<file path="config.mk">
export PLATFORM = ihp-sg13g2
export DESIGN_NAME = walker_sequencer
export DESIGN_NICKNAME = d
export VERILOG_FILES = /design/src/rtl/walker_sequencer.sv
export SDC_FILE = /design/constraint.sdc
export NUM_CORES = 1
export LEC_CHECK = 0
export ABC_AREA = 1
export BUFFER_PORTS_ARGS = -buffer_cell sg13g2_buf_1
export CAP_MARGIN = 20
export CORE_MARGIN = 24
export CORE_UTILIZATION = 56
export CTS_CLUSTER_DIAMETER = 80
export DETAILED_ROUTE_END_ITERATION = 10
export PLACE_DENSITY_LB_ADDON = 0.12
export SKIP_CTS_REPAIR_TIMING = 1
export SLEW_MARGIN = 20
export SYNTH_ARGS = -nofsm -noshare
export SYNTH_HDL_FRONTEND = slang
export SYNTH_SLANG_ARGS = --single-unit
export TNS_END_PERCENT = 5
</file>
<file path="constraint.sdc">
create_clock -name i_clk -period 1.7 [get_ports i_clk]
set_clock_uncertainty 0.15 [all_clocks]
set_input_delay 0.34 -clock i_clk [delete_from_list [all_inputs] [get_ports i_clk]]
set_output_delay 0.34 -clock i_clk [all_outputs]
set_load 0.02 [all_outputs]
</file>
<file path="src/rtl/walker_sequencer.sv">
// walker_sequencer: runs i_count single-beat Wishbone writes ("walks") with
// idle gaps between them, stall/ack timeout abort, done pulse and error flag.
// Ports: i_clk, i_reset_n (async low); i_trigger, i_count start a run;
//   o_cyc/o_stb/o_we/o_addr/o_data with i_stall/i_ack/i_data form the
//   pipelined Wishbone master; o_busy, o_done, o_err, o_walks report status.
module walker_sequencer #(
    parameter int STALL_TIMEOUT = 64,
    parameter int GAP           = 4
) (
    input  logic       i_clk,
    input  logic       i_reset_n,
    input  logic       i_trigger,
    input  logic [3:0] i_count,
    output logic       o_cyc,
    output logic       o_stb,
    output logic       o_we,
    output logic       o_addr,
    output logic [5:0] o_data,
    input  logic       i_stall,
    input  logic       i_ack,
    input  logic [5:0] i_data,
    output logic       o_busy,
    output logic       o_done,
    output logic       o_err,
    output logic [3:0] o_walks
);

    typedef enum logic [1:0] {
        S_IDLE,
        S_WRITE,
        S_ACKWAIT,
        S_GAP
    } state_t;

    localparam int TW = (STALL_TIMEOUT > 1) ? $clog2(STALL_TIMEOUT) : 1;
    localparam logic [TW-1:0] T_LAST = TW'(STALL_TIMEOUT - 1);
    localparam logic [7:0] G_LAST = (GAP == 0) ? 8'd0 : 8'(GAP - 1);

    state_t        state, state_n;
    logic [3:0]    count_q, count_n;
    logic [3:0]    walks_n, walks_inc;
    logic [TW-1:0] tcnt, tcnt_n;
    logic [7:0]    gcnt, gcnt_n;
    logic [5:0]    data_n;
    logic          done_n, err_n;
    logic          unused_data;

    // Read data is never consumed.
    assign unused_data = ^i_data;
    assign o_addr      = 1'b0;
    assign walks_inc   = o_walks + 4'd1;

    always_comb begin
        state_n = state;
        count_n = count_q;
        walks_n = o_walks;
        tcnt_n  = tcnt;
        gcnt_n  = gcnt;
        data_n  = o_data;
        done_n  = 1'b0;
        err_n   = o_err;
        unique case (state)
            S_IDLE: begin
                if (i_trigger) begin
                    walks_n = 4'd0;
                    err_n   = 1'b0;
                    if (i_count != 4'd0) begin
                        count_n = i_count;
                        tcnt_n  = '0;
                        data_n  = 6'd0;
                        state_n = S_WRITE;
                    end else begin
                        done_n = 1'b1;
                    end
                end
            end
            S_WRITE: begin
                if (!i_stall) begin
                    tcnt_n  = '0;
                    state_n = S_ACKWAIT;
                end else if (tcnt == T_LAST) begin
                    err_n   = 1'b1;
                    state_n = S_IDLE;
                end else begin
                    tcnt_n = tcnt + 1'b1;
                end
            end
            S_ACKWAIT: begin
                if (i_ack) begin
                    walks_n = walks_inc;
                    if (walks_inc < count_q) begin
                        if (GAP == 0) begin
                            // No gap: keep the cycle open into the next write.
                            tcnt_n  = '0;
                            data_n  = {2'b00, walks_inc};
                            state_n = S_WRITE;
                        end else begin
                            gcnt_n  = 8'd0;
                            state_n = S_GAP;
                        end
                    end else begin
                        done_n  = 1'b1;
                        state_n = S_IDLE;
                    end
                end else if (tcnt == T_LAST) begin
                    err_n   = 1'b1;
                    state_n = S_IDLE;
                end else begin
                    tcnt_n = tcnt + 1'b1;
                end
            end
            S_GAP: begin
                if (gcnt == G_LAST) begin
                    tcnt_n  = '0;
                    data_n  = {2'b00, o_walks};
                    state_n = S_WRITE;
                end else begin
                    gcnt_n = gcnt + 8'd1;
                end
            end
            default: state_n = S_IDLE;
        endcase
    end

    // Bus/status outputs are registered from the next state so they change
    // on the same edge as the state they describe.
    always_ff @(posedge i_clk or negedge i_reset_n) begin
        if (!i_reset_n) begin
            state   <= S_IDLE;
            count_q <= 4'd0;
            o_walks <= 4'd0;
            tcnt    <= '0;
            gcnt    <= 8'd0;
            o_data  <= 6'd0;
            o_done  <= 1'b0;
            o_err   <= 1'b0;
            o_cyc   <= 1'b0;
            o_stb   <= 1'b0;
            o_we    <= 1'b0;
            o_busy  <= 1'b0;
        end else begin
            state   <= state_n;
            count_q <= count_n;
            o_walks <= walks_n;
            tcnt    <= tcnt_n;
            gcnt    <= gcnt_n;
            o_data  <= data_n;
            o_done  <= done_n;
            o_err   <= err_n;
            o_cyc   <= (state_n == S_WRITE) || (state_n == S_ACKWAIT);
            o_stb   <= (state_n == S_WRITE);
            o_we    <= (state_n == S_WRITE);
            o_busy  <= (state_n != S_IDLE);
        end
    end

endmodule
</file>
<file path="ihp-sg13g2_excerpts/config.mk">
# From ihp-sg13g2/config.mk (excerpt)
# A value set with ?= is a default, which the design's own settings replace.
export DONT_USE_CELLS += \
sg13g2_lgcp_1 \
sg13g2_sighold \
sg13g2_slgcp_1 \
sg13g2_dfrbp_2
export CORE_MARGIN ?= 17.5
export PLACE_DENSITY ?= 0.65
export MIN_ROUTING_LAYER    ?= Metal2
export MAX_ROUTING_LAYER    ?= Metal5
</file>
<file path="ihp-sg13g2_excerpts/tech.lef">
# From ihp-sg13g2/lef/sg13g2_tech.lef (excerpt)
LAYER Metal2
  TYPE ROUTING ;
  DIRECTION VERTICAL ;
  PITCH 0.48 ;
  WIDTH 0.20 ;
END Metal2
LAYER Metal3
  TYPE ROUTING ;
  DIRECTION HORIZONTAL ;
  PITCH 0.42 ;
  WIDTH 0.20 ;
END Metal3
LAYER Metal4
  TYPE ROUTING ;
  DIRECTION VERTICAL ;
  PITCH 0.48 ;
  WIDTH 0.20 ;
END Metal4
LAYER Metal5
  TYPE ROUTING ;
  DIRECTION HORIZONTAL ;
  PITCH 0.42 ;
  WIDTH 0.20 ;
END Metal5
# From ihp-sg13g2/lef/sg13g2_stdcell.lef (excerpt)
SITE CoreSite
  CLASS CORE ;
  SIZE 0.48 BY 3.78 ;
END CoreSite
</file>
<file path="ihp-sg13g2_excerpts/setRC.tcl">
# From ihp-sg13g2/setRC.tcl (excerpt)
# kohm/um and pF/um, for estimates until the routed wires are extracted.
set_layer_rc -layer Metal2 -resistance 2.53519E-03 -capacitance 1.69121E-04
set_layer_rc -layer Metal3 -resistance 1.54329E-03 -capacitance 1.82832E-04
set_layer_rc -layer Metal4 -resistance 6.31424E-04 -capacitance 1.66454E-04
set_layer_rc -layer Metal5 -resistance 6.84051E-04 -capacitance 8.57431E-05
set_wire_rc -signal -resistance 2.07259E-03 -capacitance 1.73072E-04
set_wire_rc -clock -resistance 2.48603E-03 -capacitance 1.44812E-04
</file>
<file path="ihp-sg13g2_excerpts/cells.lib">
/* Excerpt of the cell library that the flow read, with its values unchanged. It holds, for a
   selection of cell families, the type with the most instances after synthesis of the first run.
   Some cells of the worst setup path after synthesis of the first run are included. Some of that
   path's arcs have their delay table, in full. The other tables are samples, cut to their first
   index points. Everything else is left out. */
/* ihp-sg13g2/lib/sg13g2_stdcell_typ_1p20V_25C.lib */
library (sg13g2_stdcell_typ_1p20V_25C) {
  delay_model : table_lookup;
  capacitive_load_unit (1,pf);
  leakage_power_unit : "1pW";
  time_unit : "1ns";
  voltage_unit : "1V";
  nom_temperature : 25;
  nom_voltage : 1.2;
  operating_conditions (sg13g2_stdcell_typ_1p20V_25C) {
    process : 1;
    temperature : 25;
    voltage : 1.2;
  }
  power_lut_template (POWER_7x7ds1) {
    variable_1 : input_transition_time;
    variable_2 : total_output_net_capacitance;
  }
  lu_table_template (TIMING_DELAY_7x7ds1) {
    variable_1 : input_net_transition;
    variable_2 : total_output_net_capacitance;
  }
  power_lut_template (passive_POWER_7x1ds1) {
    variable_1 : input_transition_time;
  }
  cell (sg13g2_buf_8) {
    area : 23.5872;
    pin (X) {
      direction : "output";
      function : "A";
      timing () {
        related_pin : "A";
        timing_sense : positive_unate;
        timing_type : combinational;
        cell_rise (TIMING_DELAY_7x7ds1) {
          index_1 ("0.0186, 0.0966, 0.174, 0.3294, 0.6408, 1.263, 2.5074");
          index_2 ("0.001, 0.1872, 0.312, 0.5184, 0.864, 1.44, 2.4");
          values ( \
            "0.0558704, 0.128711, 0.172578, 0.244419, 0.365035, 0.565099, 0.898737", \
            "0.0936785, 0.167695, 0.211413, 0.283443, 0.403843, 0.604508, 0.938082", \
            "0.118276, 0.194256, 0.23788, 0.309986, 0.430223, 0.630608, 0.964049", \
            "0.153844, 0.234287, 0.277558, 0.348997, 0.468887, 0.668695, 1.00243", \
            "0.202884, 0.292883, 0.335451, 0.406911, 0.526009, 0.725633, 1.05896", \
            "0.269509, 0.377137, 0.419155, 0.489546, 0.608051, 0.806617, 1.13888", \
            "0.359444, 0.487487, 0.536873, 0.606497, 0.725066, 0.923544, 1.25452" \
          );
        }
      }
    }
    pin (A) {
      direction : "input";
      capacitance : 0.00856578;
      rise_capacitance : 0.00870885;
      fall_capacitance : 0.00842272;
    }
  }
  cell (sg13g2_dfrbpq_1) {
    area : 48.9888;
    cell_leakage_power : 510.516;
    pin (Q) {
      direction : "output";
      function : "IQ";
      timing () {
        related_pin : "CLK";
        timing_sense : non_unate;
        timing_type : rising_edge;
        cell_rise (TIMING_DELAY_7x7ds1) {
          index_1 ("0.0186, 0.0966, 0.174, 0.3294, 0.6408, 1.263, 2.5074");
          index_2 ("0.001, 0.0234, 0.039, 0.0648, 0.108, 0.18, 0.3");
          values ( \
            "0.156312, 0.221556, 0.264872, 0.336742, 0.456284, 0.655461, 0.98727", \
            "0.193883, 0.259702, 0.303134, 0.374646, 0.494267, 0.693571, 1.02603", \
            "0.219552, 0.28525, 0.328671, 0.400172, 0.519756, 0.718981, 1.05283", \
            "0.258003, 0.323679, 0.367198, 0.438686, 0.558207, 0.75734, 1.0894", \
            "0.313349, 0.378983, 0.422406, 0.494019, 0.613563, 0.812697, 1.14462", \
            "0.389671, 0.455303, 0.498808, 0.570266, 0.689911, 0.889149, 1.22102", \
            "0.492522, 0.55849, 0.601935, 0.673454, 0.793027, 0.992345, 1.32417" \
          );
        }
      }
    }
    pin (CLK) {
      direction : "input";
      capacitance : 0.00276968;
      rise_capacitance : 0.00296935;
      fall_capacitance : 0.00253673;
      internal_power () {
        rise_power (passive_POWER_7x1ds1) {
          index_1 ("0.0186, 0.0966");
          values ( \
            "0.0110468, 0.0106605" \
          );
        }
      }
    }
    pin (D) {
      direction : "input";
      capacitance : 0.00141962;
      rise_capacitance : 0.00140953;
      fall_capacitance : 0.00142972;
    }
    pin (RESET_B) {
      direction : "input";
      capacitance : 0.00508666;
      rise_capacitance : 0.00509659;
      fall_capacitance : 0.00507838;
    }
    ff (IQ,IQN) {
      clear : "RESET_B'";
      clocked_on : "CLK";
      next_state : "D";
    }
  }
  cell (sg13g2_inv_1) {
    area : 5.4432;
    cell_leakage_power : 63.0032;
    pin (Y) {
      direction : "output";
      function : "!(A)";
    }
    pin (A) {
      direction : "input";
      capacitance : 0.00286745;
      rise_capacitance : 0.0029192;
      fall_capacitance : 0.00281571;
    }
  }
  cell (sg13g2_nand2_1) {
    area : 7.2576;
    cell_leakage_power : 81.2456;
    pin (Y) {
      direction : "output";
      function : "!(A*B)";
      timing () {
        related_pin : "A";
        timing_sense : negative_unate;
        timing_type : combinational;
        cell_rise (TIMING_DELAY_7x7ds1) {
          index_1 ("0.0186, 0.0966, 0.174, 0.3294, 0.6408, 1.263, 2.5074");
          index_2 ("0.001, 0.0234, 0.039, 0.0648, 0.108, 0.18, 0.3");
          values ( \
            "0.022718, 0.0868603, 0.130096, 0.20142, 0.320847, 0.520133, 0.85146", \
            "0.0437056, 0.129513, 0.174291, 0.246105, 0.365471, 0.565524, 0.89649", \
            "0.0541793, 0.163308, 0.213434, 0.287968, 0.407899, 0.606988, 0.938816", \
            "0.0673349, 0.215685, 0.278617, 0.36541, 0.493274, 0.695091, 1.0268", \
            "0.0822709, 0.29173, 0.37664, 0.49014, 0.644312, 0.865312, 1.20561", \
            "0.0964593, 0.388683, 0.511224, 0.665425, 0.871485, 1.1448, 1.53076", \
            "0.10454, 0.507495, 0.681373, 0.905076, 1.19194, 1.56387, 2.05647" \
          );
        }
      }
      internal_power () {
        related_pin : "B";
        rise_power (POWER_7x7ds1) {
          index_1 ("0.0186, 0.0966");
          index_2 ("0.001, 0.0234, 0.039");
          values ( \
            "0.00191815, 0.00206323, 0.00203896", \
            "0.00176814, 0.00192937, 0.00193448" \
          );
        }
      }
    }
    pin (A) {
      direction : "input";
      capacitance : 0.00288593;
      rise_capacitance : 0.00292764;
      fall_capacitance : 0.00284422;
    }
    pin (B) {
      direction : "input";
      capacitance : 0.00297812;
      rise_capacitance : 0.00309603;
      fall_capacitance : 0.0028602;
    }
  }
}
</file>
Yosys cells after proc, flatten, opt, wreduce, memory -nomap -nowiden. Cells that the tools add are included. Widths: inputs -> output; s select.

Add/subtract/negate cells: 3. Multiplexer cells: 34. Eq/ne operators: 15. $lt $le $gt $ge: 1. Reduce and logical (&&, ||, !) cells: 14.

Operators with widths (count): $mux 6 (7); $mux 8 (3); $pmux 6 s4 (1); $ne 2x2->1 const B (8); $pmux 8 s2 (1); $reduce_and 4->1 (4); $mux 2 (7); $pmux 6 s2 (1); $add 8x1->8 const B (1); $eq 8x2->1 const B (1); $mux 1 (8); $mux 4 (2); $pmux 2 s4 (1); $pmux 4 s2 (1); $reduce_bool 2->1 (4); $add 6x1->6 const B (1); $eq 2x2->1 const B (3); $eq 6x6->1 const B (1); $reduce_and 3->1 (2); $add 4x1->4 const B (1); $eq 2x1->1 const B (2); $lt 4x4->1 (1); $reduce_bool 4->1 (1); $pmux 1 s3 (1); other kinds (4) (4).

Logic and storage cells: 78. Flip-flop bits (word level): 35.

Logic depth before layout (Yosys ltp). Gate-level depths: netlist of the first run.

Word-level depth: 7. Mapped depth: 11. Depth with buffers taken out: 10.

Worst setup path after synthesis of the first run. Ideal clock, no wire load.

Kind: register to register. From: register o_walks[0]. To: register gcnt[2]. Path slack: 428 ps. Cell stages (with the launch flop): 10. Buffers on the path: 1. Data arrival time: 1003 ps. Library setup time: 118 ps. Period minus slack after synthesis: 1272 ps. Cell sequence: dfrbpq_1 -> buf_8 -> nand3_1 -> nand2_2 -> nand3_1 -> nand3_1 -> nand3_1 -> nand2_2 -> nand2_2 -> nand2_1.

Word-level cells in the longest chain between the ends: 4.

RTL lines: start: declaration (line 25) `output logic [3:0] o_walks`; start signal: assignment (line 144) `o_walks <= walks_n;`; $add 4x1->4 (line 51) `assign walks_inc = o_walks + 4'd1;`; $lt 4x4->1 (line 91) `if (walks_inc < count_q) begin`; $ne 2x2->1 (no line); $reduce_and 4->1 (no line); end signal: assignment (line 146) `gcnt <= gcnt_n;`; end: declaration (line 43) `logic [7:0] gcnt, gcnt_n;`.

No other way between the ends. A chain may end at the register's enable or synchronous reset.

Final worst setup path of the first run. Ends and elaborated chain as after synthesis.

Cells and area after synthesis of the first run, for the excerpt's cell types.
Cells by type: nand2_1 (count 44, area 319.3 µm²); inv_1 (count 35, area 190.5 µm²); dfrbpq_1 (count 33, area 1616.6 µm²); buf_8 (count 1, area 23.6 µm²); other types (21) (count 101, area 954.4 µm²); total (count 214, area 3104.4 µm²).

Cell delays on the worst setup path before layout of the first run. Ideal clock, no wire load.

Kind: register to register. Launch clock arrival: 0.0000 ns.

Arcs: dfrbpq_1 (timing arc CLK -> Q, edges rise -> rise, input slew 0.0000 ns, fanout 2, output load 0.0287 pF, cell delay 0.2272 ns); buf_8 (timing arc A -> X, edges rise -> rise, input slew 0.1244 ns, fanout 8, output load 0.0266 pF, cell delay 0.1128 ns); nand3_1 (timing arc A -> Y, edges rise -> fall, input slew 0.0315 ns, fanout 3, output load 0.0113 pF, cell delay 0.1115 ns); nand2_2 (timing arc A -> Y, edges fall -> rise, input slew 0.1320 ns, fanout 2, output load 0.0062 pF, cell delay 0.0546 ns); nand3_1 (timing arc B -> Y, edges rise -> fall, input slew 0.0438 ns, fanout 1, output load 0.0029 pF, cell delay 0.0734 ns); nand3_1 (timing arc B -> Y, edges fall -> rise, input slew 0.0574 ns, fanout 2, output load 0.0058 pF, cell delay 0.0586 ns); nand3_1 (timing arc A -> Y, edges rise -> fall, input slew 0.0476 ns, fanout 6, output load 0.0197 pF, cell delay 0.1708 ns); nand2_2 (timing arc A -> Y, edges fall -> rise, input slew 0.1843 ns, fanout 7, output load 0.0263 pF, cell delay 0.1136 ns); nand2_2 (timing arc A -> Y, edges rise -> fall, input slew 0.0916 ns, fanout 1, output load 0.0028 pF, cell delay 0.0522 ns); nand2_1 (timing arc A -> Y, edges fall -> rise, input slew 0.0353 ns, fanout 1, output load 0.0014 pF, cell delay 0.0285 ns).

Data arrival time: 1.0032 ns. Data required time: 1.4315 ns. Path slack: 0.4283 ns.

==> impl_metrics.tcl, run 1 <==
set metrics [dict create \
    p_int_uw 1765 \
    setup-tns-final_ps 0 \
    antenna_left 0 \
    regArea_mm2 0.001617 \
    final-max-slew-violation-count 0 \
    dp_hpwl_um 4026 \
    instances_no_fill 258 \
    leakagePower_uw 0.1311 \
    post_synth_num_cell_types 25 \
    floorplan.core_area_mm2 0.005343 \
    flow.area_growth_from_synthesis_pct 11.22 \
    place.gp.congestion 0.5034 \
    cell_taking_the_most_area_after_synthesis "sg13g2_dfrbpq_1" \
    drv_fanout 0 \
    numCtsBuffers 9 \
    p_per_area_mw_per_mm2 728.1 \
    filler_cell_count 282 \
    vias 1483 \
    clkSlewWorstSetupHoldPaths_ps 40 \
    status "completed" \
    n_tap_cell 0 \
    syn-cell-area_mm2 0.003104 \
    final_core_util_pct 64.62 \
    cts.path.max_buffers 2 \
    period_needed_ps 1450 \
    synth.avg_cell_area_um2 14.51 \
    design.die.area_mm2 0.01500 \
    antennaDiodeCount 0 \
    postSynthRegisterBits 33 \
    clock_tree.root_cell "sg13g2_buf_4" \
    insertion_delay_ps 220 \
    finalSetupViolCount 0 \
    setup.worst_path.start_class "flop" \
    dpl.cell_count 240 \
    criticalPathCategory "flop to flop" \
    cts_tree "built" \
    worst_min_path_class "flop to flop" \
    io_pins 32 \
    path_max_fanout 8 \
    die_height_um 122.5 \
    comb_power_share_pct 27.0 \
    metal4_wirelength_um 99 \
    cts.sinks 33 \
    synth_largest_type_area_fraction_pct 52.07 \
    worst-endpoint-required_ps 1650 \
    multiInputGateArea_mm2 0.001208 \
    route.detailed.drc 0 \
    routed_wirelength_um 5280 \
    first_global_vias 1467 \
    global_route.overflow_total 0 \
    drt_first_pass_iters 4 \
    synthesis_warning_total 1 \
    synth-seq-area-share_pct 52.07 \
    finalCritPeriodShare_pct 85.31 \
    grt_antenna_before_repair 0 \
    gr-usage-all-layers_pct 5.023 \
    timing_hold_violations_final 0 \
    grt_pass1_wl_um 8668 \
    worst_slew_pin_slew_ps 245.7 \
    core.rowCount 19 \
    p_sw_share_pct 29.80 \
    wirelength_metal2_um 2673 \
    nNetsFinal 268 \
    p_seq_share_pct 57.4 \
    switching_power_uw 749.3 \
    dr_wl_metal3_um 2500 \
    post_syn_instances 214 \
    worst-endpoint-arrival_ps 1400 \
    detailedRoute.firstIterationViolations 68 \
    pin_count_of_the_biggest_net_entering_global_routing 9 \
    cap_viol_max_count 0 \
    dieWidth_um 122.5 \
    rsz_0062_raised_after_global_routing "false" \
    portBuffers 22 \
    power.ir.vdd_worst_uv 6340 \
    slew_headroom_pct 90.20 \
    whs_ps 139.7 \
    critical_path.endpoint_type "flop" \
    final_layout_size_suffix_gt1_share_pct 8.140 \
    vias_per_cell 5.748 \
    initial_utilization_pct 58.10 \
    p_clk_share_pct 15.6 \
    ctsHtreeMaxLevel 3 \
    netlist_top_cells_area "sg13g2_dfrbpq_1 (52%), sg13g2_nand2_1 (10%), sg13g2_o21ai_1 (8.5%), sg13g2_inv_1 (6.1%), sg13g2_a21oi_1 (3.8%)" \
    max_freq_ghz 0.6895 \
    post_drt_wl_per_cell_um 20.47 \
]
[per-stage QoR]
step,setup WS [ps],total power [uW],area (um2)
floorplan,428.3,1937,3119
global placement,265.2,2080,3270
detailed placement,210.0,2109,3270
CTS,188.7,2511,3438
global route,69.42,2663,3453
finish,249.7,2514,3453
[routing by layer]
| layer | global-route usage (%) | vias to the layer above | part of all wire (%) |
|---|---|---|---|
| Metal1 | - | 788 | - |
| Metal2 | 12.44 | 671 | 51 |
| Metal3 | 8.141 | 22 | 47 |
| Metal4 | 0 | 2 | 1.9 |
| Metal5 | 0 | - | 0.13 |
[Yosys cell counts, drive strengths merged]
library cell	n
nand2	49
inv	37
dfrbpq	33
o21ai	29
a21oi	14
nand3	13
nor2	12
buf	6
nand4	4
nor3	4
xnor2	4
nor2b	3
and2	2
a21o	1
nand2b	1
nor4	1
tielo	1
[sequential cells by signal, summed over array words and instances, names as in the netlist]
signal   count
count_q      4
o_busy       1
o_cyc        1
o_we         1
tcnt         6
o_err        1
gcnt         8
o_walks      4
o_data       4
o_done       1
state        2
[cells in the final DEF, fill, tap and decap left out, drive strengths merged]
master,Yosys,final
a21o,1,1
xnor2,4,4
nor3,4,4
nor2,12,12
inv,37,44
nand3,13,13
and2,2,2
nand4,4,4
buf,6,41
dfrbpq,33,33
nand2,49,49
nand2b,1,1
nor4,1,1
a21oi,14,14
nor2b,3,3
tielo,1,3
o21ai,29,29
[critical path: stages (launching register included)]
cell,delay [ps]
sg13g2_dfrbpq_1,260
sg13g2_buf_1,130
sg13g2_xnor2_1,110
sg13g2_nand2_1,70
sg13g2_nand2_1,40
sg13g2_nand2_1,50
sg13g2_nand3_1,50
sg13g2_nand3_1,220
sg13g2_nand2_2,160
sg13g2_nand2_2,60
sg13g2_nand2_1,30
[final timing paths]
kind | startpoint | end | slack, ps | cells past startpoint
max | o_walks[0]$_DFFE_PN0P_ | gcnt[2]$_DFFE_PN0P_ | 250 | 10
min | o_err$_DFFE_PN0P_ | o_err$_DFFE_PN0P_ | 140 | 2
max reg2reg | o_walks[0]$_DFFE_PN0P_ | gcnt[2]$_DFFE_PN0P_ | 250 | 10
min reg2reg | o_err$_DFFE_PN0P_ | o_err$_DFFE_PN0P_ | 140 | 2
max in group asynchronous | i_reset_n | o_data[3]$_DFFE_PN0P_ | 870 | 2
min in group asynchronous | i_reset_n | gcnt[2]$_DFFE_PN0P_ | 250 | 1
[final cells by class]
cell class / instances / area share, %
Sequential cell: 33 / 46.82
Clock inverter: 7 / 1.104
Clock buffer: 9 / 3.784
Tie cell: 3 / 0.6306
Multi-Input combinational cell: 137 / 35.00
Timing Repair Buffer: 32 / 6.726
Inverter: 37 / 5.938
[power groups by stage]
stage	logic (uW)	clock network [uW]	registers, uW
CTS	665	404	1440
detailed placement	656	0	1450
global placement	637	0	1440
global route	766	435	1460
floorplan	470	0	1470
finish	679	393	1440
[cells by family (layout without fill, tap and decap cells)]
group / after synthesis / in the layout / synth area share, %
xor gates and xnor gates: 4 / 4 / 1.870
AOI/OAI and AO/OA: 44 / 44 / 13.15
DFF: 33 / 33 / 52.07
other: 1 / 3 / 0.2338
buffers and inverters: 43 / 85 / 8.767
and+or+nand+nor: 89 / 89 / 23.90
Power figures use the tool's default switching activity.
==> inputs of run 2 (changes only) <==
--- a/config.mk
+++ b/config.mk
@@ -5,11 +5,10 @@
 export SDC_FILE = /design/constraint.sdc
 export NUM_CORES = 1
 export LEC_CHECK = 0
-export ABC_AREA = 1
 export BUFFER_PORTS_ARGS = -buffer_cell sg13g2_buf_1
 export CAP_MARGIN = 20
 export CORE_MARGIN = 24
-export CORE_UTILIZATION = 56
+export CORE_UTILIZATION = 57
 export CTS_CLUSTER_DIAMETER = 80
 export DETAILED_ROUTE_END_ITERATION = 10
 export PLACE_DENSITY_LB_ADDON = 0.12
==> constraint.sdc (replaced) <==
create_clock -name i_clk -period 1.4 [get_ports i_clk]
set_clock_uncertainty 0.15 [all_clocks]
set_input_delay 0.28 -clock i_clk [delete_from_list [all_inputs] [get_ports i_clk]]
set_output_delay 0.28 -clock i_clk [all_outputs]
set_load 0.02 [all_outputs]
==> impl_metrics.tcl, run 2 <==
set metrics [dict create \
    max_freq_ghz 0.7114 \
    leading_cell_type_by_number_of_instances_after_synthesis "sg13g2_dfrbpq_1" \
    die_height_um 125.4 \
    dp_hpwl_um 5024 \
    metal4_wirelength_um 220 \
    gr-usage-all-layers_pct 5.953 \
    vias 1752 \
    n_tap_cell 0 \
    layout_commonest_cell "sg13g2_buf_1" \
    hold-path-cell-count 2 \
    rsz_0062_raised_after_global_routing "true" \
    status "finished, violations left" \
    cts_tree "built" \
    core.rowCount 19 \
    p_per_area_mw_per_mm2 948.4 \
    grt_antenna_before_repair 0 \
    synthesis_warning_total 1 \
    worst-endpoint-required_ps 1330 \
    regArea_mm2 0.001620 \
    finalSetupViolCount 1 \
    finalInstanceArea_mm2 0.003959 \
    top_layer_used "Metal4" \
    timing.final.ws_setup_ps -5.749 \
    criticalPathCategory "flop to flop" \
    cell_taking_the_most_area_after_synthesis "sg13g2_dfrbpq_1" \
    netlist_top_cells_area "sg13g2_dfrbpq_1 (47%), sg13g2_a21oi_1 (5.3%), sg13g2_nand2_1 (5.1%), sg13g2_o21ai_1 (5.0%), sg13g2_a21o_1 (4.8%)" \
    nNetsFinal 294 \
    worst_r2r_startpoint "gcnt[5]$_DFFE_PN0P_" \
    vias_per_cell 6.169 \
    drv_fanout 0 \
    list_of_cells_traversed_by_the_critical_path "or4_1 -> or4_1 -> a221oi_1 -> buf_2 -> nand3_1 -> a22oi_1" \
    place.gp.congestion 0.5304 \
    dpl.cell_count 268 \
    initial_utilization_pct 61.52 \
    synth_largest_type_area_fraction_pct 47.35 \
    reg2reg_slack_ps -6 \
    regToRegEndpoint "tcnt[2]$_DFFE_PN0P_" \
    finalCritPeriodShare_pct 100.4 \
    cpMaxStageDelayCell "sg13g2_or4_1" \
    critical_path.most_common_cell "sg13g2_or4_1" \
    antennaDiodeCount 0 \
    placed_cell_area_mm2 0.003776 \
    failed_checks "negative setup slack" \
    post_drt_wl_per_cell_um 22.66 \
    floorplan.core_area_mm2 0.005550 \
    layout.cells.most_common_list "sg13g2_buf_1 (51), sg13g2_dfrbpq_1 (31), sg13g2_nand2_1 (23)" \
    numCtsBuffers 9 \
    worst_slew_pin_slew_ps 220.6 \
    cap_viol_max_count 0 \
    routed_wirelength_um 6436 \
    cts.sinks 33 \
    worst_min_path_class "input pin to flop" \
    postSynthRegisterBits 33 \
    timing_hold_violations_final 0 \
    slew_headroom_pct 91.20 \
    worstRegToRegCells 6 \
    path_max_fanout 8 \
    filler_cell_count 272 \
    cts.path.max_buffers 2 \
    pin_count_of_the_biggest_net_entering_global_routing 9 \
    largest_reg_flops 8 \
    worst-endpoint-arrival_ps 1340 \
    dr_wl_metal3_um 2971 \
    syn-cell-area_mm2 0.003415 \
    clkSlewWorstSetupHoldPaths_ps 40 \
    min_to "count_q[0]$_DFFE_PN0P_" \
    setup.worst_path.start_class "flop" \
    critical_path.endpoint_type "flop" \
    largest_registers "gcnt x8, tcnt x6" \
    period_needed_ps 1406 \
    leakagePower_uw 0.1186 \
    post_synth_most_frequent_cells "sg13g2_dfrbpq_1 (33), sg13g2_nand2_1 (24), sg13g2_a21oi_1 (20)" \
    post_synth_num_cell_types 28 \
    ctsHtreeMaxLevel 3 \
    synth-seq-area-share_pct 47.35 \
    first_global_vias 1741 \
    total_power_uw 3755 \
    final-max-slew-violation-count 0 \
    global_route.overflow_total 0 \
    final_core_util_pct 71.33 \
    min_from "i_count[0]" \
    antenna_left 0 \
    detailedRoute.firstIterationViolations 90 \
    io_pins 32 \
    wirelength_metal2_um 3244 \
    dieWidth_um 125.4 \
    multiInputGateArea_mm2 0.001620 \
    flow.area_growth_from_synthesis_pct 15.94 \
    route.detailed.drc 0 \
    ys.flop_type "sg13g2_dfrbpq_1" \
    insertion_delay_ps 230 \
    post_syn_instances 222 \
    crit_path_max_incr_delay_ps 210 \
    synth.avg_cell_area_um2 15.38 \
    preCtsSetupSlack_ps -11.35 \
    portBuffers 22 \
    registers.top_by_ff_count "gcnt" \
    instances_no_fill 284 \
    clock_tree.root_cell "sg13g2_buf_4" \
    design.die.area_mm2 0.01573 \
    drt_first_pass_iters 4 \
    grt_pass1_wl_um 10540 \
    power.ir.vdd_worst_uv 6245 \
    final_layout_size_suffix_gt1_share_pct 8.099 \
]
run 2: metal layers:
metal	up-vias	track usage (%)
Metal2	789	15.36
Metal3	41	9.163
Metal1	922	-
Metal5	-	0
Metal4	0	0
run 2: worst max-delay path by stage:
stage                                      start                   to  slack, ps  cells past startpoint
after floorplan           o_walks[1]$_DFFE_PN0P_  gcnt[1]$_DFFE_PN0P_         20                      7
after global placement       gcnt[3]$_DFFE_PN0P_  tcnt[5]$_DFFE_PN0P_         70                      6
after detailed placement     gcnt[5]$_DFFE_PN0P_  tcnt[2]$_DFFE_PN0P_        -10                      6
after CTS                    gcnt[5]$_DFFE_PN0P_  tcnt[2]$_DFFE_PN0P_        -30                      6
after global routing         gcnt[5]$_DFFE_PN0P_  tcnt[2]$_DFFE_PN0P_        -50                      6
final                        gcnt[5]$_DFFE_PN0P_  tcnt[2]$_DFFE_PN0P_         -6                      6
run 2: critical path: cells and delay by family (launching register included):
kind | cells | cell delay, ps
flops | 1 | 190
simple gates | 3 | 520
compound gates | 2 | 260
buf+inv | 1 | 150
run 2: cells by family after synthesis:
| family | Yosys count | synth area share, % |
|---|---|---|
| simple gates | 93 | 24.07 |
| flops | 33 | 47.35 |
| mux | 5 | 2.657 |
| buf+inv | 24 | 5.101 |
| xor+xnor | 3 | 1.275 |
| other cells | 1 | 0.2126 |
| compound gates | 63 | 19.34 |
run 2: layout make-up:
cell class	instances	share of cell area, %
clock buffer	9	3.300
clock inverter	7	0.9624
timing repair buffer	62	12.51
multi-input combinational	164	40.93
tie	3	0.5500
inverter	6	0.8249
sequential	33	40.93
run 2: report_power, final:
group	internal, uW	switching (uW)	total [uW]
Combinational	579	787	1370
Clock	250	237	487
Sequential	1730	173	1900
run 2: through the flow:
stage                     TNS (ps)  hold WS [ps]
final                       -5.749         105.0
after global routing        -168.1         87.50
after CTS                   -29.10         92.59
after detailed placement    -11.35         135.7
after global placement           0         124.2
after floorplan                  0         112.1
